The PDK used here is IHP SG13G2 with a modified .lib file: the timing, capacitance and power values were changed, while the .lef, .gds and wire RC files are unchanged. All results below are for the modified .lib, and differ from what the original PDK gives.

<file path="src/rtl/serial_slave_rx_pkg.sv">
// Shared definitions for the serial slave receiver.
//   ADDR_W_DEF / DATA_W_DEF / BURST_W_DEF : default widths of the top-level parameters
//   rx_state_e                            : receiver FSM state encoding
package serial_slave_rx_pkg;

    localparam int ADDR_W_DEF  = 12;
    localparam int DATA_W_DEF  = 8;
    localparam int BURST_W_DEF = 12;

    typedef enum logic [1:0] {
        ST_IDLE     = 2'd0,
        ST_ADDR_RX  = 2'd1,
        ST_DATA_RX  = 2'd2,
        ST_RD_BURST = 2'd3
    } rx_state_e;

endpackage

</file>
<file path="src/rtl/serial_slave_rx_sipo_shift.sv">
// Generic LSB-first serial-to-parallel shifter.
//   clk, reset : clock, async active-high reset
//   clear      : discard any partial word and restart the bit count
//   shift_en   : sample din on this edge
//   din        : serial input bit
//   word       : assembled word, complete in the cycle done is high
//   done       : high in the cycle whose edge samples the last bit
module sipo_shift #(
    parameter int WIDTH = 8
) (
    input  logic             clk,
    input  logic             reset,
    input  logic             clear,
    input  logic             shift_en,
    input  logic             din,
    output logic [WIDTH-1:0] word,
    output logic             done
);

    localparam int                CNT_W    = $clog2(WIDTH + 1);
    localparam logic [CNT_W-1:0]  CNT_LOAD = CNT_W'(WIDTH - 1);

    logic [WIDTH-1:0] shreg_q, shreg_d;
    logic [CNT_W-1:0] cnt_q, cnt_d;

    // The final bit is merged combinationally so the caller can capture the
    // whole word on the same edge that samples its MSB.
    assign word = {din, shreg_q[WIDTH-1:1]};

    // cnt_q counts the bits still to come after the current one; the owner
    // always clears before the first shift, so the reset value of zero is safe.
    always_comb begin
        shreg_d = shreg_q;
        cnt_d   = cnt_q;
        done    = 1'b0;
        if (clear) begin
            shreg_d = '0;
            cnt_d   = CNT_LOAD;
        end else if (shift_en) begin
            shreg_d = word;
            if (cnt_q == '0) begin
                done  = 1'b1;
                cnt_d = CNT_LOAD;
            end else begin
                cnt_d = cnt_q - 1'b1;
            end
        end
    end

    always_ff @(posedge clk or posedge reset) begin
        if (reset) begin
            shreg_q <= '0;
            cnt_q   <= '0;
        end else begin
            shreg_q <= shreg_d;
            cnt_q   <= cnt_d;
        end
    end

endmodule

</file>
<file path="src/rtl/serial_slave_rx.sv">
// Serial slave receiver: handshake, serial address/data reception, read and
// write bursts with address auto-increment, abort on master_valid drop.
//   clk, reset            : clock, async active-high reset
//   rx_addr, rx_data      : serial address / data lines, LSB first
//   master_valid          : master request, must stay high through a transaction
//   write_en, read_en     : transaction direction, sampled at handshake
//   burst_len             : extra beats after the first, sampled at handshake
//   slave_ready           : high while idle and able to accept a handshake
//   addr_out, addr_valid  : current beat address and its one-cycle pulse
//   data_out, data_valid  : last received write word and its one-cycle pulse
//   burst_count           : beats completed minus one in the current transaction
//   abort                 : one-cycle pulse when a transaction is abandoned
//
// state       | meaning
// ST_IDLE     | waiting for handshake (slave_ready high)
// ST_ADDR_RX  | shifting in the ADDR_W address bits
// ST_DATA_RX  | shifting in DATA_W-bit write words, back-to-back for bursts
// ST_RD_BURST | one address increment per cycle until burst_len reached
module serial_slave_rx
    import serial_slave_rx_pkg::*;
#(
    parameter int ADDR_W  = ADDR_W_DEF,
    parameter int DATA_W  = DATA_W_DEF,
    parameter int BURST_W = BURST_W_DEF
) (
    input  logic               clk,
    input  logic               reset,
    input  logic               rx_addr,
    input  logic               rx_data,
    input  logic               master_valid,
    input  logic               write_en,
    input  logic               read_en,
    input  logic [BURST_W-1:0] burst_len,
    output logic               slave_ready,
    output logic [ADDR_W-1:0]  addr_out,
    output logic [DATA_W-1:0]  data_out,
    output logic               addr_valid,
    output logic               data_valid,
    output logic [BURST_W-1:0] burst_count,
    output logic               abort
);

    rx_state_e          state_q, state_d;
    logic               ready_q, ready_d;
    logic [ADDR_W-1:0]  addr_q, addr_d;
    logic [DATA_W-1:0]  data_q, data_d;
    logic               addr_vld_q, addr_vld_d;
    logic               data_vld_q, data_vld_d;
    logic [BURST_W-1:0] count_q, count_d;
    logic [BURST_W-1:0] len_q, len_d;
    logic               is_wr_q, is_wr_d;
    logic               abort_q, abort_d;

    logic               shift_clr;
    logic [ADDR_W-1:0]  addr_word;
    logic               addr_done;
    logic [DATA_W-1:0]  data_word;
    logic               data_done;
    logic [BURST_W-1:0] count_inc;

    assign count_inc = count_q + 1'b1;

    sipo_shift #(.WIDTH(ADDR_W)) u_addr_shift (
        .clk      (clk),
        .reset    (reset),
        .clear    (shift_clr),
        .shift_en (state_q == ST_ADDR_RX && master_valid),
        .din      (rx_addr),
        .word     (addr_word),
        .done     (addr_done)
    );

    sipo_shift #(.WIDTH(DATA_W)) u_data_shift (
        .clk      (clk),
        .reset    (reset),
        .clear    (shift_clr),
        .shift_en (state_q == ST_DATA_RX && master_valid),
        .din      (rx_data),
        .word     (data_word),
        .done     (data_done)
    );

    always_comb begin
        state_d    = state_q;
        addr_d     = addr_q;
        data_d     = data_q;
        count_d    = count_q;
        len_d      = len_q;
        is_wr_d    = is_wr_q;
        addr_vld_d = 1'b0;
        data_vld_d = 1'b0;
        abort_d    = 1'b0;
        shift_clr  = 1'b0;

        case (state_q)
            ST_IDLE: begin
                // Ambiguous direction (neither or both) is simply not a handshake.
                if (ready_q && master_valid && (write_en ^ read_en)) begin
                    state_d   = ST_ADDR_RX;
                    is_wr_d   = write_en;
                    len_d     = burst_len;
                    count_d   = '0;
                    shift_clr = 1'b1;
                end
            end
            ST_ADDR_RX: begin
                if (addr_done) begin
                    addr_d     = addr_word;
                    addr_vld_d = 1'b1;
                    if (is_wr_q)
                        state_d = ST_DATA_RX;
                    else if (len_q == '0)
                        state_d = ST_IDLE;
                    else
                        state_d = ST_RD_BURST;
                end
            end
            ST_DATA_RX: begin
                if (data_done) begin
                    data_d     = data_word;
                    data_vld_d = 1'b1;
                    if (count_q == len_q) begin
                        state_d = ST_IDLE;
                    end else begin
                        count_d    = count_inc;
                        addr_d     = addr_q + 1'b1;
                        addr_vld_d = 1'b1;
                    end
                end
            end
            ST_RD_BURST: begin
                addr_d     = addr_q + 1'b1;
                count_d    = count_inc;
                addr_vld_d = 1'b1;
                if (count_inc == len_q)
                    state_d = ST_IDLE;
            end
            default: state_d = ST_IDLE;
        endcase

        // A dropped master_valid overrides whatever the beat would have done.
        if (state_q != ST_IDLE && !master_valid) begin
            state_d    = ST_IDLE;
            addr_d     = addr_q;
            data_d     = data_q;
            count_d    = count_q;
            addr_vld_d = 1'b0;
            data_vld_d = 1'b0;
            abort_d    = 1'b1;
            shift_clr  = 1'b1;
        end

        ready_d = (state_d == ST_IDLE);
    end

    always_ff @(posedge clk or posedge reset) begin
        if (reset) begin
            state_q    <= ST_IDLE;
            ready_q    <= 1'b0;
            addr_q     <= '0;
            data_q     <= '0;
            addr_vld_q <= 1'b0;
            data_vld_q <= 1'b0;
            count_q    <= '0;
            len_q      <= '0;
            is_wr_q    <= 1'b0;
            abort_q    <= 1'b0;
        end else begin
            state_q    <= state_d;
            ready_q    <= ready_d;
            addr_q     <= addr_d;
            data_q     <= data_d;
            addr_vld_q <= addr_vld_d;
            data_vld_q <= data_vld_d;
            count_q    <= count_d;
            len_q      <= len_d;
            is_wr_q    <= is_wr_d;
            abort_q    <= abort_d;
        end
    end

    assign slave_ready = ready_q;
    assign addr_out    = addr_q;
    assign data_out    = data_q;
    assign addr_valid  = addr_vld_q;
    assign data_valid  = data_vld_q;
    assign burst_count = count_q;
    assign abort       = abort_q;

endmodule

</file>
<file path="config.mk">
export PLATFORM = ihp-sg13g2
export DESIGN_NAME = serial_slave_rx
export DESIGN_NICKNAME = d
export VERILOG_FILES = /design/src/rtl/serial_slave_rx_pkg.sv /design/src/rtl/serial_slave_rx_sipo_shift.sv /design/src/rtl/serial_slave_rx.sv
export SDC_FILE = /design/constraint.sdc
export NUM_CORES = 1
export LEC_CHECK = 0
export BUFFER_PORTS_ARGS = -buffer_cell sg13g2_buf_2
export CORE_ASPECT_RATIO = 0.75
export CORE_MARGIN = 22
export CORE_UTILIZATION = 25
export DETAILED_ROUTE_END_ITERATION = 8
export HOLD_SLACK_MARGIN = 0.08
export LIB_FILES = /design/modified/sg13g2_stdcell_typ_1p20V_25C.lib
export PLACE_DENSITY = 0.47
export REMOVE_ABC_BUFFERS = 1
export SLEW_MARGIN = 20
export SYNTH_ARGS = -nofsm -noshare
export SYNTH_HDL_FRONTEND = slang
export SYNTH_SLANG_ARGS = --single-unit
export TNS_END_PERCENT = 10
</file>
<file path="constraint.sdc">
create_clock -name clk -period 11.8 [get_ports clk]
set_input_delay 3.54 -clock clk [delete_from_list [all_inputs] [get_ports clk]]
set_output_delay 3.54 -clock clk [all_outputs]
set_load 0.02 [all_outputs]
</file>
<file path="ihp-sg13g2_excerpts/config.mk">
# From ihp-sg13g2/config.mk (excerpt)
# A value set with ?= is a default, which the design's own settings replace.
export DONT_USE_CELLS += \
sg13g2_lgcp_1 \
sg13g2_sighold \
sg13g2_slgcp_1 \
sg13g2_dfrbp_2
export CORE_MARGIN ?= 17.5
export PLACE_DENSITY ?= 0.65
export MIN_ROUTING_LAYER    ?= Metal2
export MAX_ROUTING_LAYER    ?= Metal5
</file>
<file path="ihp-sg13g2_excerpts/tech.lef">
# From ihp-sg13g2/lef/sg13g2_tech.lef (excerpt)
LAYER Metal2
  TYPE ROUTING ;
  DIRECTION VERTICAL ;
  PITCH 0.48 ;
  WIDTH 0.20 ;
END Metal2
LAYER Metal3
  TYPE ROUTING ;
  DIRECTION HORIZONTAL ;
  PITCH 0.42 ;
  WIDTH 0.20 ;
END Metal3
LAYER Metal4
  TYPE ROUTING ;
  DIRECTION VERTICAL ;
  PITCH 0.48 ;
  WIDTH 0.20 ;
END Metal4
LAYER Metal5
  TYPE ROUTING ;
  DIRECTION HORIZONTAL ;
  PITCH 0.42 ;
  WIDTH 0.20 ;
END Metal5
# From ihp-sg13g2/lef/sg13g2_stdcell.lef (excerpt)
SITE CoreSite
  CLASS CORE ;
  SIZE 0.48 BY 3.78 ;
END CoreSite
</file>
<file path="ihp-sg13g2_excerpts/setRC.tcl">
# From ihp-sg13g2/setRC.tcl (excerpt)
# kohm/um and pF/um, for estimates until the routed wires are extracted.
set_layer_rc -layer Metal2 -resistance 2.53519E-03 -capacitance 1.69121E-04
set_layer_rc -layer Metal3 -resistance 1.54329E-03 -capacitance 1.82832E-04
set_layer_rc -layer Metal4 -resistance 6.31424E-04 -capacitance 1.66454E-04
set_layer_rc -layer Metal5 -resistance 6.84051E-04 -capacitance 8.57431E-05
set_wire_rc -signal -resistance 2.07259E-03 -capacitance 1.73072E-04
set_wire_rc -clock -resistance 2.48603E-03 -capacitance 1.44812E-04
</file>
<file path="ihp-sg13g2_excerpts/modified/cells.lib">
/* modified .lib (not the original values) */
/* An excerpt, not the whole library; the values are the modified ones that the flow read. Cells:
   for some kinds of gate, the type with the most instances after synthesis of the first run. It
   also covers part of the worst setup path after layout of the first run. Delay tables are given
   for some arcs of that path, cut to the rows and columns near its slews and loads. Of an arc's
   conditions, only those that set its delay on the path are kept. Further tables are examples, with
   their first few index points only. Everything else is left out. */
/* /design/modified/sg13g2_stdcell_typ_1p20V_25C.lib (modified) */
library (sg13g2_stdcell_typ_1p20V_25C) {
  delay_model : table_lookup;
  capacitive_load_unit (1,pf);
  leakage_power_unit : "1pW";
  time_unit : "1ns";
  voltage_unit : "1V";
  input_threshold_pct_fall : 50;
  input_threshold_pct_rise : 50;
  nom_voltage : 1.2;
  output_threshold_pct_fall : 50;
  output_threshold_pct_rise : 50;
  slew_lower_threshold_pct_fall : 20;
  slew_lower_threshold_pct_rise : 20;
  slew_upper_threshold_pct_fall : 80;
  slew_upper_threshold_pct_rise : 80;
  power_lut_template (POWER_7x7ds1) {
    variable_1 : input_transition_time;
    variable_2 : total_output_net_capacitance;
  }
  lu_table_template (TIMING_DELAY_7x7ds1) {
    variable_1 : input_net_transition;
    variable_2 : total_output_net_capacitance;
  }
  power_lut_template (passive_POWER_7x1ds1) {
    variable_1 : input_transition_time;
  }
  cell (sg13g2_a21oi_1) {
    area : 9.072;
    cell_leakage_power : 127.069;
    pin (Y) {
      direction : "output";
      function : "!((A1*A2)+B1)";
      timing () {
        related_pin : "A2";
        timing_sense : negative_unate;
        timing_type : combinational;
        cell_rise (TIMING_DELAY_7x7ds1) {
          index_1 ("0.0966, 0.174");
          index_2 ("0.001, 0.0234");
          values ( \
            "0.15378, 0.406328", \
            "0.185252, 0.457831" \
          );
        }
      }
    }
    pin (A1) {
      direction : "input";
      capacitance : 0.00298378;
    }
    pin (A2) {
      direction : "input";
      capacitance : 0.003019;
    }
    pin (B1) {
      direction : "input";
      capacitance : 0.00284951;
    }
  }
  cell (sg13g2_a22oi_1) {
    area : 10.8486;
    pin (Y) {
      direction : "output";
      function : "!((A1*A2)+(B1*B2))";
      timing () {
        related_pin : "A2";
        timing_sense : negative_unate;
        timing_type : combinational;
        when : "(A1 * B1)";
        cell_fall (TIMING_DELAY_7x7ds1) {
          index_1 ("0.174, 0.3294");
          index_2 ("0.0234, 0.039");
          values ( \
            "0.394686, 0.518579", \
            "0.494605, 0.63265" \
          );
        }
      }
    }
    pin (A1) {
      direction : "input";
      capacitance : 0.00307257;
    }
    pin (A2) {
      direction : "input";
      capacitance : 0.00306473;
    }
    pin (B1) {
      direction : "input";
      capacitance : 0.00300749;
    }
    pin (B2) {
      direction : "input";
      capacitance : 0.00298524;
    }
  }
  cell (sg13g2_and2_1) {
    area : 9.072;
    cell_leakage_power : 266.963;
    pin (X) {
      direction : "output";
      function : "(A*B)";
      timing () {
        related_pin : "A";
        timing_sense : positive_unate;
        timing_type : combinational;
        cell_rise (TIMING_DELAY_7x7ds1) {
          index_1 ("0.0186, 0.0966, 0.174");
          index_2 ("0.001, 0.0234");
          values ( \
            "0.0841978, 0.171554", \
            "0.125079, 0.213671", \
            "0.151906, 0.241548" \
          );
        }
      }
    }
    pin (A) {
      direction : "input";
      capacitance : 0.0029748;
    }
    pin (B) {
      direction : "input";
      capacitance : 0.00296726;
    }
  }
  cell (sg13g2_buf_1) {
    area : 7.2576;
    cell_leakage_power : 174.301;
    pin (X) {
      direction : "output";
      function : "A";
    }
    pin (A) {
      direction : "input";
      capacitance : 0.00305558;
    }
  }
  cell (sg13g2_buf_2) {
    area : 9.072;
    pin (X) {
      direction : "output";
      function : "A";
      timing () {
        related_pin : "A";
        timing_sense : positive_unate;
        timing_type : combinational;
        cell_rise (TIMING_DELAY_7x7ds1) {
          index_1 ("0.0186, 0.0966");
          index_2 ("0.001, 0.0468");
          values ( \
            "0.0846631, 0.190565", \
            "0.141198, 0.248732" \
          );
        }
      }
    }
    pin (A) {
      direction : "input";
      capacitance : 0.003536;
    }
  }
  cell (sg13g2_dfrbpq_1) {
    area : 48.9888;
    cell_leakage_power : 857.667;
    pin (Q) {
      direction : "output";
      function : "IQ";
      timing () {
        related_pin : "CLK";
        timing_sense : non_unate;
        timing_type : rising_edge;
        cell_rise (TIMING_DELAY_7x7ds1) {
          index_1 ("0.0186, 0.0966, 0.174");
          index_2 ("0.001, 0.0234");
          values ( \
            "0.236031, 0.33455", \
            "0.292763, 0.39215", \
            "0.331524, 0.430727" \
          );
        }
      }
    }
    pin (CLK) {
      direction : "input";
      capacitance : 0.00324053;
      internal_power () {
        rise_power (passive_POWER_7x1ds1) {
          index_1 ("0.0186, 0.0966");
          values ( \
            "0.0154655, 0.0149247" \
          );
        }
      }
    }
    pin (D) {
      direction : "input";
      capacitance : 0.00166096;
    }
    pin (RESET_B) {
      direction : "input";
      capacitance : 0.00595139;
    }
    ff (IQ,IQN) {
      clear : "RESET_B'";
      clocked_on : "CLK";
      next_state : "D";
    }
  }
  cell (sg13g2_inv_1) {
    area : 5.4432;
    cell_leakage_power : 100.805;
    pin (Y) {
      direction : "output";
      function : "!(A)";
      timing () {
        related_pin : "A";
        timing_sense : negative_unate;
        timing_type : combinational;
        cell_rise (TIMING_DELAY_7x7ds1) {
          index_1 ("0.0186, 0.0966");
          index_2 ("0.001, 0.0234, 0.039");
          values ( \
            "0.0388673, 0.160455, 0.242179", \
            "0.0752851, 0.240746, 0.325726" \
          );
        }
      }
    }
    pin (A) {
      direction : "input";
      capacitance : 0.00358431;
    }
  }
  cell (sg13g2_mux2_1) {
    area : 18.144;
    cell_leakage_power : 256.193;
    pin (X) {
      direction : "output";
      function : "(!S*A0)+(S*A1)";
      timing () {
        related_pin : "A0";
        timing_sense : positive_unate;
        timing_type : combinational;
        cell_rise (TIMING_DELAY_7x7ds1) {
          index_1 ("0.0186, 0.0966, 0.174");
          index_2 ("0.001, 0.0234");
          values ( \
            "0.122087, 0.231219", \
            "0.176967, 0.286613", \
            "0.214313, 0.325339" \
          );
        }
      }
      internal_power () {
        related_pin : "S";
        rise_power (POWER_7x7ds1) {
          index_1 ("0.0186, 0.0966");
          index_2 ("0.001, 0.0234");
          values ( \
            "0.0137059, 0.0142806", \
            "0.013568, 0.0141136" \
          );
        }
      }
    }
    pin (A0) {
      direction : "input";
      capacitance : 0.00325324;
    }
    pin (A1) {
      direction : "input";
      capacitance : 0.00337499;
    }
    pin (S) {
      direction : "input";
      capacitance : 0.00590886;
    }
  }
  cell (sg13g2_nand2_1) {
    area : 7.2576;
    cell_leakage_power : 91.8075;
    pin (Y) {
      direction : "output";
      function : "!(A*B)";
      internal_power () {
        related_pin : "B";
        rise_power (POWER_7x7ds1) {
          index_1 ("0.0186, 0.0966");
          index_2 ("0.001, 0.0234");
          values ( \
            "0.00285804, 0.00307421", \
            "0.00263453, 0.00287476" \
          );
        }
      }
    }
    pin (A) {
      direction : "input";
      capacitance : 0.00346312;
    }
    pin (B) {
      direction : "input";
      capacitance : 0.00357374;
    }
  }
  cell (sg13g2_nand3b_1) {
    area : 12.7008;
    pin (Y) {
      direction : "output";
      function : "!(!A_N*B*C)";
      timing () {
        related_pin : "B";
        timing_sense : negative_unate;
        timing_type : combinational;
        cell_fall (TIMING_DELAY_7x7ds1) {
          index_1 ("0.0966, 0.174");
          index_2 ("0.0234, 0.039");
          values ( \
            "0.372799, 0.52755", \
            "0.424116, 0.581719" \
          );
        }
      }
    }
    pin (A_N) {
      direction : "input";
      capacitance : 0.00266707;
    }
    pin (B) {
      direction : "input";
      capacitance : 0.00356771;
    }
    pin (C) {
      direction : "input";
      capacitance : 0.00358781;
    }
  }
  cell (sg13g2_nor2_1) {
    area : 7.2576;
    cell_leakage_power : 123.556;
    pin (Y) {
      direction : "output";
      function : "!(A+B)";
      timing () {
        related_pin : "A";
        timing_sense : negative_unate;
        timing_type : combinational;
        cell_rise (TIMING_DELAY_7x7ds1) {
          index_1 ("0.0186, 0.0966, 0.174");
          index_2 ("0.001, 0.0234, 0.039");
          values ( \
            "0.0658582, 0.27148, 0.412433", \
            "0.103009, 0.320343, 0.46177", \
            "0.123195, 0.362978, 0.506209" \
          );
        }
      }
    }
    pin (A) {
      direction : "input";
      capacitance : 0.00386166;
    }
    pin (B) {
      direction : "input";
      capacitance : 0.00370721;
    }
  }
  cell (sg13g2_o21ai_1) {
    area : 9.072;
    cell_leakage_power : 244.415;
    pin (Y) {
      direction : "output";
      function : "!((A1+A2)*B1)";
      timing () {
        related_pin : "A1";
        timing_sense : negative_unate;
        timing_type : combinational;
        cell_rise (TIMING_DELAY_7x7ds1) {
          index_1 ("0.0186, 0.0966");
          index_2 ("0.001, 0.0234");
          values ( \
            "0.104273, 0.348858", \
            "0.148743, 0.39941" \
          );
        }
      }
    }
    pin (A1) {
      direction : "input";
      capacitance : 0.00316926;
    }
    pin (A2) {
      direction : "input";
      capacitance : 0.00314016;
    }
    pin (B1) {
      direction : "input";
      capacitance : 0.00301705;
    }
  }
  cell (sg13g2_or3_1) {
    area : 12.7008;
    cell_leakage_power : 168.254;
    pin (X) {
      direction : "output";
      function : "(A+B+C)";
    }
    pin (A) {
      direction : "input";
      capacitance : 0.00358004;
    }
    pin (B) {
      direction : "input";
      capacitance : 0.00348813;
    }
    pin (C) {
      direction : "input";
      capacitance : 0.00331625;
    }
  }
  cell (sg13g2_or4_1) {
    area : 14.5152;
    pin (X) {
      direction : "output";
      function : "(A+B+C+D)";
      timing () {
        related_pin : "C";
        timing_sense : positive_unate;
        timing_type : combinational;
        cell_fall (TIMING_DELAY_7x7ds1) {
          index_1 ("0.3294, 0.6408");
          index_2 ("0.0234, 0.039, 0.0648");
          values ( \
            "0.402626, 0.453013, 0.528085", \
            "0.468825, 0.520643, 0.596724" \
          );
        }
      }
    }
    pin (A) {
      direction : "input";
      capacitance : 0.00357123;
    }
    pin (B) {
      direction : "input";
      capacitance : 0.00344607;
    }
    pin (C) {
      direction : "input";
      capacitance : 0.00340086;
    }
    pin (D) {
      direction : "input";
      capacitance : 0.00328756;
    }
  }
  cell (sg13g2_xor2_1) {
    area : 14.5152;
    cell_leakage_power : 247.655;
    pin (X) {
      direction : "output";
      function : "(A^B)";
      timing () {
        related_pin : "A";
        timing_sense : non_unate;
        timing_type : combinational;
        cell_rise (TIMING_DELAY_7x7ds1) {
          index_1 ("0.0186, 0.0966");
          index_2 ("0.001, 0.0234, 0.039");
          values ( \
            "0.0634243, 0.20592, 0.303516", \
            "0.0943268, 0.241668, 0.339581" \
          );
        }
      }
    }
    pin (A) {
      direction : "input";
      capacitance : 0.00574527;
    }
    pin (B) {
      direction : "input";
      capacitance : 0.00513561;
    }
  }
}
</file>
The following results are with the modified .lib, not the original.
# The excerpt's cells in the synthesized netlist of the first run
[synth_cell_usage]
columns = ["cell", "count", "total_area_um2"]
rows = [
  ["dfrbpq_1", 77, 3772.1],
  ["nand2_1", 50, 362.9],
  ["mux2_1", 34, 616.9],
  ["o21ai_1", 30, 272.2],
  ["a21oi_1", 24, 217.7],
  ["nor2_1", 21, 152.4],
  ["inv_1", 16, 87.1],
  ["buf_1", 14, 101.6],
  ["xor2_1", 13, 188.7],
  ["and2_1", 13, 117.9],
  ["or3_1", 11, 139.7],
  ["a22oi_1", 7, 75.9],
  ["buf_2", 6, 54.4],
  ["or4_1", 5, 72.6],
  ["nand3b_1", 5, 63.5],
  ["types not in the excerpt (20)", 102, 1232.0],
  ["total", 428, 7527.7],
]

# Slew, load and delay along the final worst setup path of the first run
# Extracted parasitics: loads include the wires, and delays are computed at the effective capacitance, not at the whole load.
[layout_launch]
kind = "input to register"
port_arrival_ns = 3.5400
[layout_path_arcs]
columns = ["cell", "pins", "edge_in_out", "wire_delay_in_ns", "input_slew_ns", "load_cap_pF", "arc_delay_ns"]
rows = [
  ["buf_2", "A->X", "rise->rise", 0.0001, 0.0002, 0.0394, 0.1593],
  ["nand3b_1", "B->Y", "rise->fall", 0.0008, 0.1338, 0.0390, 0.5527],
  ["or4_1", "C->X", "fall->fall", 0.0009, 0.5662, 0.0302, 0.4754],
  ["a21oi_1", "A2->Y", "fall->rise", 0.0002, 0.1566, 0.0074, 0.2544],
  ["a22oi_1", "A2->Y", "rise->fall", 0.0000, 0.2084, 0.0348, 0.5094],
  ["buf_1", "A->X", "fall->fall", 0.0009, 0.5080, 0.0334, 0.3644],
  ["buf_1", "A->X", "fall->fall", 0.0006, 0.1715, 0.0350, 0.2849],
  ["a21o_1", "B1->X", "fall->fall", 0.0002, 0.1735, 0.0058, 0.2966],
  ["a22oi_1", "B1->Y", "fall->rise", 0.0001, 0.0697, 0.0044, 0.1811],
]
[layout_path_end]
t_arrival_ns = 6.6220
required_time_ns = 12.1317
setup_slack_ns = 5.5097

The following results are with the modified .lib, not the original.
==> results.sh, run 1 <==
export IMPL_hold_viol_final=0
export IMPL_timing_fmax_ghz=0.1590
export IMPL_clockRootBuffer="buf_8"
export IMPL_syn_area_sq_mm=0.007528
export IMPL_final_cells=506
export IMPL_cts_setup_buffers=0
export IMPL_rsz0062_at_grt="no"
export IMPL_r2r_cells=8
export IMPL_initial_core_util_pct=25.51
export IMPL_ys_types=35
export IMPL_crit_type="in -> reg"
export IMPL_synth_most_common_cell="dfrbpq_1"
export IMPL_crit_required_ns=12.13
export IMPL_grt_busiest_layer="Metal2"
export IMPL_overflow=0
export IMPL_dr_first_iter_drc_count=146
export IMPL_p_per_area_mw_per_mm2=126.4
export IMPL_io_buffers=54
export IMPL_pre_cts_ws_ns=4.904
export IMPL_via_per_inst=6.449
export IMPL_regToRegEndpoint="addr_out[7]"
export IMPL_status="finished with violations"
export IMPL_drv_fanout=1
export IMPL_gp_congestion=0.4895
export IMPL_leakagePower_nw=2056
export IMPL_drt_wirelength_per_cell_microns=30.51
export IMPL_cts_max_level=4
export IMPL_fin_tns_setup_ns=0
export IMPL_synthFlopType="dfrbpq_1"
export IMPL_slew_violations=0
export IMPL_vias=3263
export IMPL_clkTransAtPathRegs_ns=0.05
export IMPL_synth_top_area_share_pct=50.11
export IMPL_synth_cells=428
export IMPL_reg2reg_slack_ns=7.78
export IMPL_final_period_utilization_pct=53.31
export IMPL_final_setup_viol_count=0
export IMPL_cts_buffer_depth=2
export IMPL_dieArea_sq_mm=0.04748
export IMPL_fp_dieH_microns=194.3
export IMPL_setup_slack_ns=5.510
export IMPL_nets=524
export IMPL_cts_made_buffers=17
export IMPL_relSlewSlack_pct=69.08
export IMPL_avgSynthCellArea_sq_um=17.59
export IMPL_peakVddDrop_uv=2159
export IMPL_core_area_sq_mm=0.02951
export IMPL_use_metal3_pct=8.121
export IMPL_hpwl_microns=11790
export IMPL_ys_seq_area_share_pct=50.11
export IMPL_placedCellCount=486
export IMPL_critical_path_max_fanout=8
export IMPL_fin_skew_ns=0.02183
export IMPL_grtUsageTotal_pct=4.507
export IMPL_synth_area_leaders="dfrbpq_1 (50%), mux2_1 (8.2%), nand2_1 (4.8%)"
export IMPL_use_metal4_pct=0
export IMPL_min_from="u_data_shift.cnt_q[3]"
export IMPL_ctsHoldBuffers=0
export IMPL_hold_class="reg -> reg"
export IMPL_antenna_found_initial=0
export IMPL_fin_crit_ns=6.290
export IMPL_dr_pass1_iters=4
export IMPL_row_count=39
export IMPL_worst_slew_pin_slew_ns=0.7752
export IMPL_synthTopCellsByCount="dfrbpq_1 (77), nand2_1 (50), mux2_1 (34), o21ai_1 (30), a21oi_1 (24)"
export IMPL_first_global_vias=3489
export IMPL_min_path_cells=1
export IMPL_yosysWarnings=1
export IMPL_area_growth_syn_to_layout_pct=15.43
export IMPL_holdPathEnd="u_data_shift.cnt_q[3]"
export IMPL_violations="max-fanout violations"
export IMPL_synth_top_cell_by_area="dfrbpq_1"
export IMPL_ant_nets=0
export IMPL_final_layout_size_suffix_gt1_share_pct=16.60
export IMPL_drc_errors=0
export IMPL_die_x_microns=244.4
export IMPL_grtUsagemetal2_pct=10.10
export IMPL_crit_arrival_ns=6.62
export IMPL_cts_tree="done"
export IMPL_num_antenna_cells=0
export IMPL_routed_wl_microns=15440
export IMPL_grt_max_degree=17
export IMPL_clock_sinks=77
export IMPL_ios=55
export IMPL_worst_setup_path_end_kind="flop"
export IMPL_taps=0
export IMPL_fin_hold_ws_ns=0.5144
export IMPL_clk_latency_ns=0.56
export IMPL_start_kind="primary input"
export IMPL_r2r_start="burst_count[5]"
export IMPL_maxCapViolCount=0
export IMPL_post_cts_resized=0
export IMPL_grt_pass1_wl_microns=23880
export IMPL_yosys_register_bits=77
==> metal layers <==
layer / wire length (microns) / part of all wire, %
Metal3: 7579 / 49
Metal4: 212 / 1.4
Metal5: 0 / 0
Metal2: 7649 / 50
==> state kept, by name, indices dropped and copies added, names as in the netlist, 2 cells and up <==
name and cells:
addr_out 12, burst_count 12, len_q 12, u_addr_shift.shreg_q 11, data_out 8, u_data_shift.shreg_q 7, u_addr_shift.cnt_q 4, u_data_shift.cnt_q 4
state_q 2
==> layout by cell type, fill, tap and decap left out <==
cell       n
dfrbpq_1  77
buf_2     57
nand2_1   50
mux2_1    34
buf_1     33
o21ai_1   30
a21oi_1   24
nor2_1    21
nand3_1   16
inv_1     16
buf_16    16
and2_1    13
xor2_1    13
or3_1     11
nand2b_1  10
nor2b_1    9
or2_1      8
nand4_1    8
nor3_1     7
a22oi_1    7
a221oi_1   7
nand3b_1   5
or4_1      5
a21o_1     5
nor4_1     5
nor4_2     4
and4_1     3
and3_1     3
nor3_2     2
and3_2     2
xnor2_1    2
nor2b_2    1
a21oi_2    1
buf_8      1
==> worst max-delay path, stage by stage <==
cell      delay (ns)
buf_2           0.16
nand3b_1        0.55
or4_1           0.48
a21oi_1         0.25
a22oi_1         0.51
buf_1           0.36
buf_1           0.28
a21o_1          0.30
a22oi_1         0.18
==> cell type report <==
cell class / instances / area, sq um
Fill cell: 1979 / 20820
Inverter: 16 / 87.09
Sequential cell: 77 / 3772
Clock buffer: 20 / 776.6
Timing Repair Buffer: 87 / 729.4
Multi-Input combinational cell: 306 / 3324
==> through the flow <==
| step | instance area (sq um) | power, mW | util, % |
|---|---|---|---|
| after global routing | 8689 | 1.135 | 29.45 |
| after floorplan | 7183 | 0.7088 | - |
| after global placement | 7913 | 0.7502 | 26.82 |
| final | 8689 | 1.099 | 29.45 |
| after detailed placement | 7913 | 0.7524 | 26.82 |
| after CTS | 8689 | 1.106 | 29.45 |
==> report_power, final <==
part | switching [mW] | internal, mW
combinational | 0.0709 | 0.0754
sequential | 0.0344 | 0.562
clock | 0.105 | 0.248
total | 0.211 | 0.886
==> cells by family after synthesis <==
logic type	synth area share, %
compound gates	9.903
xor+xnor	2.892
buf+inv	5.737
flops	50.11
mux	8.195
simple gates	23.16
==> how the worst max path moves through the flow <==
stage	start	endpoint	slack, ns	depth (start not counted)
final	master_valid	addr_out[7]	5.51	9
after global routing	master_valid	addr_out[7]	5.19	9
after CTS	master_valid	addr_out[7]	5.51	9
after detailed placement	master_valid	addr_out[7]	4.90	9
after global placement	master_valid	addr_out[7]	5.09	9
after floorplan	reset	abort	4.79	1
Note: power is estimated with default switching activity, not from simulation.
==> run 2: changes to the inputs <==
--- a/config.mk
+++ b/config.mk
@@ -12,7 +12,7 @@
 export DETAILED_ROUTE_END_ITERATION = 8
 export HOLD_SLACK_MARGIN = 0.08
 export LIB_FILES = /design/modified/sg13g2_stdcell_typ_1p20V_25C.lib
-export PLACE_DENSITY = 0.47
+export PLACE_DENSITY = 0.48
 export REMOVE_ABC_BUFFERS = 1
 export SLEW_MARGIN = 20
 export SYNTH_ARGS = -nofsm -noshare
==> constraint.sdc (replaced) <==
create_clock -name clk -period 5 [get_ports clk]
set_input_delay 1.5 -clock clk [delete_from_list [all_inputs] [get_ports clk]]
set_output_delay 1.5 -clock clk [all_outputs]
set_load 0.02 [all_outputs]
The following results are with the modified .lib, not the original.
==> results.sh, run 2 (synthesis results as in run 1) <==
export IMPL_final_setup_viol_count=0
export IMPL_area_growth_syn_to_layout_pct=15.55
export IMPL_internal_power_mw=2.090
export IMPL_relSlewSlack_pct=66.10
export IMPL_hold_class="reg -> reg"
export IMPL_grt_pass1_wl_microns=23520
export IMPL_hold_viol_final=0
export IMPL_ant_nets=0
export IMPL_crit_required_ns=5.31
export IMPL_dr_pass1_iters=4
export IMPL_layout_common_cells="dfrbpq_1 (77), buf_2 (58), nand2_1 (50)"
export IMPL_grtUsageTotal_pct=4.420
export IMPL_die_x_microns=244.4
export IMPL_drt_wirelength_per_cell_microns=29.92
export IMPL_critical_path_max_fanout=8
export IMPL_clkTransAtPathRegs_ns=0.05
export IMPL_cts_tree="done"
export IMPL_status="finished with violations"
export IMPL_total_power_mw=2.588
export IMPL_routed_wl_microns=15170
export IMPL_dieArea_sq_mm=0.04748
export IMPL_drc_errors=0
export IMPL_fin_tns_setup_ns=0
export IMPL_final_layout_size_suffix_gt1_share_pct=16.77
export IMPL_crit_type="in -> reg"
export IMPL_p_seq_share_pct=54.4
export IMPL_core_area_sq_mm=0.02951
export IMPL_cts_setup_buffers=0
export IMPL_violations="max-fanout violations"
export IMPL_vias=3258
export IMPL_leakagePower_nw=2059
export IMPL_maxCapViolCount=0
export IMPL_timing_fmax_ghz=0.2614
export IMPL_final_period_utilization_pct=76.50
export IMPL_via_per_inst=6.426
export IMPL_row_count=39
export IMPL_dr_first_iter_drc_count=139
export IMPL_grt_max_degree=17
export IMPL_cts_buffer_depth=2
export IMPL_clk_latency_ns=0.55
export IMPL_overflow=0
export IMPL_rsz0062_at_grt="no"
export IMPL_gp_congestion=0.4890
export IMPL_num_antenna_cells=0
export IMPL_first_global_vias=3451
export IMPL_p_per_area_mw_per_mm2=297.5
export IMPL_clock_sinks=77
export IMPL_slew_violations=0
export IMPL_peakVddDrop_uv=6055
export IMPL_ios=55
export IMPL_fp_dieH_microns=194.3
export IMPL_crit_arrival_ns=4.14
export IMPL_taps=0
export IMPL_cts_made_buffers=17
export IMPL_ctsHoldBuffers=0
export IMPL_pwr_share_clk_pct=32.3
export IMPL_hpwl_microns=11710
export IMPL_io_buffers=54
export IMPL_post_cts_resized=0
export IMPL_p_sw_mw=0.4960
export IMPL_comb_power_share_pct=13.4
export IMPL_clockRootBuffer="buf_8"
export IMPL_antenna_found_initial=0
export IMPL_fin_crit_ns=3.825
export IMPL_initial_core_util_pct=25.51
export IMPL_fin_hold_ws_ns=0.5150
export IMPL_nets=525
export IMPL_fin_skew_ns=0.01122
export IMPL_final_common_cell="dfrbpq_1"
export IMPL_worst_slew_pin_slew_ns=0.8501
export IMPL_swShare_pct=19.17
export IMPL_start_kind="primary input"
export IMPL_cts_max_level=4
export IMPL_worst_setup_path_end_kind="flop"
export IMPL_final_util_pct=29.48
export IMPL_drv_fanout=1
export IMPL_nFillCells=1970
[run 2: cell count changes in the layout (fill, tap and decap cells not counted)]
cell   change
buf_2      +1
[run 2: area by class of cell]
cell class              instances  area [sq um]  area share (%)
flip-flops and latches         77          3772           43.37
inverters                      16         87.09           1.001
repair buffers                 88         738.5           8.490
multi-input cells             306          3324           38.21
clock buffers                  20         776.6           8.928
[run 2: worst max-delay path: stages]
cell	delay, ns
buf_2	0.16
nand3b_1	0.29
or3_1	0.33
nor3_2	0.37
a22oi_1	0.72
buf_2	0.39
o21ai_1	0.20
a221oi_1	0.18
[run 2: power by group through the flow]
stage                     clock, mW  sequential (mW)  combinational [mW]
after CTS                     0.849             1.41               0.351
after global routing          0.874             1.42               0.379
after detailed placement          0             1.43               0.349
after floorplan                   0             1.43               0.248
final                         0.835             1.41               0.346
after global placement            0             1.42               0.346
[run 2: stage by stage]
stage	std cells	cell area (sq um)	setup WS, ns
6_report	507	8698	1.175
5_1_grt	507	8698	0.9161
4_1_cts	507	8698	1.197
3_5_place_dp	487	7922	0.6091
3_3_place_gp	487	7922	0.7456
2_1_floorplan	399	7183	0.03319
[run 2: final timing paths]
check	startpoint	to	slack, ns	cells past startpoint
max reg2reg	burst_count[5]	addr_out[1]	1.30	7
max in group asynchronous	reset	u_addr_shift.shreg_q[7]	2.35	4
min in group asynchronous	reset	u_data_shift.cnt_q[2]	1.62	2
min reg2reg	u_data_shift.cnt_q[3]	u_data_shift.cnt_q[3]	0.51	1
max	master_valid	addr_out[1]	1.17	8
min	u_data_shift.cnt_q[3]	u_data_shift.cnt_q[3]	0.51	1
[run 2: routing by layer]
metal   share of wire [%]  GRT usage (%)  vias up  wire, microns
Metal5                  0              0        -              0
Metal4                1.3        0.04713        0            192
Metal3                 48          7.823       38           7323
Metal2                 50          10.05     1506           7653
Metal1                  -              -     1714              -
==> run 3: changes to the inputs <==
==> constraint.sdc (replaced) <==
create_clock -name clk -period 3.35 [get_ports clk]
set_input_delay 1.005 -clock clk [delete_from_list [all_inputs] [get_ports clk]]
set_output_delay 1.005 -clock clk [all_outputs]
set_load 0.02 [all_outputs]
The following results are with the modified .lib, not the original.
==> results.sh, run 3 (synthesis results as in run 1) <==
export IMPL_start_kind="flop"
export IMPL_ctsHoldBuffers=0
export IMPL_cp_num_buf_inv=3
export IMPL_dieArea_sq_mm=0.04748
export IMPL_regArea_sq_mm=0.003772
export IMPL_total_power_mw=3.881
export IMPL_grt_max_degree=17
export IMPL_relSlewSlack_pct=76.61
export IMPL_wl_metal3_microns=7670
export IMPL_critical_path_max_fanout=8
export IMPL_crit_chain="xor2_1 > nor4_2 > nand4_1 > buf_2 > buf_1 > a21oi_2 > buf_1 > mux2_1 > nand2b_1"
export IMPL_grtUsageTotal_pct=4.612
export IMPL_slew_violations=0
export IMPL_crit_required_ns=3.69
export IMPL_hpwl_microns=12310
export IMPL_num_antenna_cells=0
export IMPL_cts_made_buffers=17
export IMPL_clk_latency_ns=0.55
export IMPL_final_period_utilization_pct=87.83
export IMPL_clkTransAtPathRegs_ns=0.05
export IMPL_cts_max_level=4
export IMPL_vias=3461
export IMPL_min_path_cells=1
export IMPL_nFillCells=1946
export IMPL_hold_class="reg -> reg"
export IMPL_crit_family="simple AND/OR/NAND/NOR gates"
export IMPL_highest_layer="Metal5"
export IMPL_multi_input_area_sq_mm=0.003324
export IMPL_drv_fanout=1
export IMPL_setup_slack_ns=0.4078
export IMPL_max_stage_delay_ns=0.43
export IMPL_reg2reg_slack_ns=0.41
export IMPL_fin_crit_ns=2.942
export IMPL_routed_wl_microns=15690
export IMPL_drc_errors=0
export IMPL_timing_fmax_ghz=0.3399
export IMPL_rsz0062_at_grt="no"
export IMPL_worst_setup_path_end_kind="flop"
export IMPL_overflow=0
export IMPL_fin_tns_setup_ns=0
export IMPL_grt_pass1_wl_microns=24570
export IMPL_endpoint="burst_count[5]"
export IMPL_antenna_found_initial=0
export IMPL_nets=554
export IMPL_worst_slew_pin_slew_ns=0.5865
export IMPL_p_per_area_mw_per_mm2=433.4
export IMPL_taps=0
export IMPL_leakagePower_nw=2044
export IMPL_r2r_start="burst_count[7]"
export IMPL_crit_slowest_cell="dfrbpq_1"
export IMPL_final_setup_viol_count=0
export IMPL_crit_type="reg -> reg"
export IMPL_via_per_inst=6.457
export IMPL_regToRegEndpoint="burst_count[5]"
export IMPL_dr_first_iter_drc_count=136
export IMPL_clockRootBuffer="buf_8"
export IMPL_r2r_cells=9
export IMPL_initial_core_util_pct=25.51
export IMPL_dr_pass1_iters=6
export IMPL_drt_wirelength_per_cell_microns=29.26
export IMPL_final_layout_size_suffix_gt1_share_pct=17.35
export IMPL_peakVddDrop_uv=4749
export IMPL_fin_skew_ns=0.009666
export IMPL_crit_top_cell="buf_1"
export IMPL_area_growth_syn_to_layout_pct=18.94
export IMPL_setup_worst_path_start="burst_count[7]"
export IMPL_min_from="data_out[7]"
export IMPL_path_depth=9
export IMPL_violations="max-fanout violations"
export IMPL_pre_cts_ws_ns=0.03350
export IMPL_ant_nets=0
export IMPL_cts_tree="done"
export IMPL_hold_viol_final=0
export IMPL_status="finished with violations"
export IMPL_row_count=39
export IMPL_fin_hold_ws_ns=0.5201
export IMPL_gp_congestion=0.4874
export IMPL_clock_sinks=77
export IMPL_ios=55
export IMPL_io_buffers=54
export IMPL_fp_dieH_microns=194.3
export IMPL_metal2_length_microns=7657
export IMPL_first_global_vias=3692
export IMPL_die_x_microns=244.4
export IMPL_cts_buffer_depth=2
export IMPL_crit_arrival_ns=3.28
export IMPL_core_area_sq_mm=0.02951
export IMPL_final_common_cell="dfrbpq_1"
export IMPL_maxCapViolCount=0
export IMPL_layout_common_cells="dfrbpq_1 (77), buf_2 (62), buf_1 (54)"
export IMPL_dr_wl_metal4_microns=356
[run 3: changes by cell type in the layout (fill, tap and decap cells not counted), sizes merged]
cell / before / now
buf: 108 / 137
[run 3: repair_timing]
item	4_1_cts	5_1_grt
resized for setup	0	0
setup endpoints to repair	0	1
setup buffers	0	1
[run 3: layout make-up]
type / count / area share, %
sequential: 77 / 42.13
inverter: 16 / 0.9726
clock buffer: 20 / 8.673
multi-input combinational: 306 / 37.12
timing repair buffer: 117 / 11.10
[run 3: where the power goes]
part / internal [mW] / switching, mW
Sequential: 1.98 / 0.113
Clock: 0.872 / 0.371
Combinational: 0.276 / 0.266
[run 3: layer usage]
metal | vias to the layer above | track usage, %
Metal3 | 86 | 8.092
Metal1 | 1770 | -
Metal5 | - | 0
Metal4 | 2 | 0.1414
Metal2 | 1603 | 10.48
[run 3: worst min path at each step]
| stage | slack [ns] | to |
|---|---|---|
| final | 0.52 | data_out[7] |
| after global routing | 0.54 | u_data_shift.cnt_q[3] |
| after CTS | 0.52 | u_data_shift.cnt_q[3] |
| after detailed placement | 0.49 | u_data_shift.cnt_q[3] |
| after global placement | 0.50 | u_data_shift.cnt_q[3] |
| after floorplan | 0.46 | u_data_shift.cnt_q[3] |
[run 3: through the flow]
| step | instance area [sq um] | instances | util (%) |
|---|---|---|---|
| detailed placement | 8168 | 515 | 27.68 |
| global placement | 8161 | 514 | 27.66 |
| global route | 8954 | 536 | 30.35 |
| floorplan | 7183 | 399 | - |
| finish | 8954 | 536 | 30.35 |
| CTS | 8945 | 535 | 30.31 |
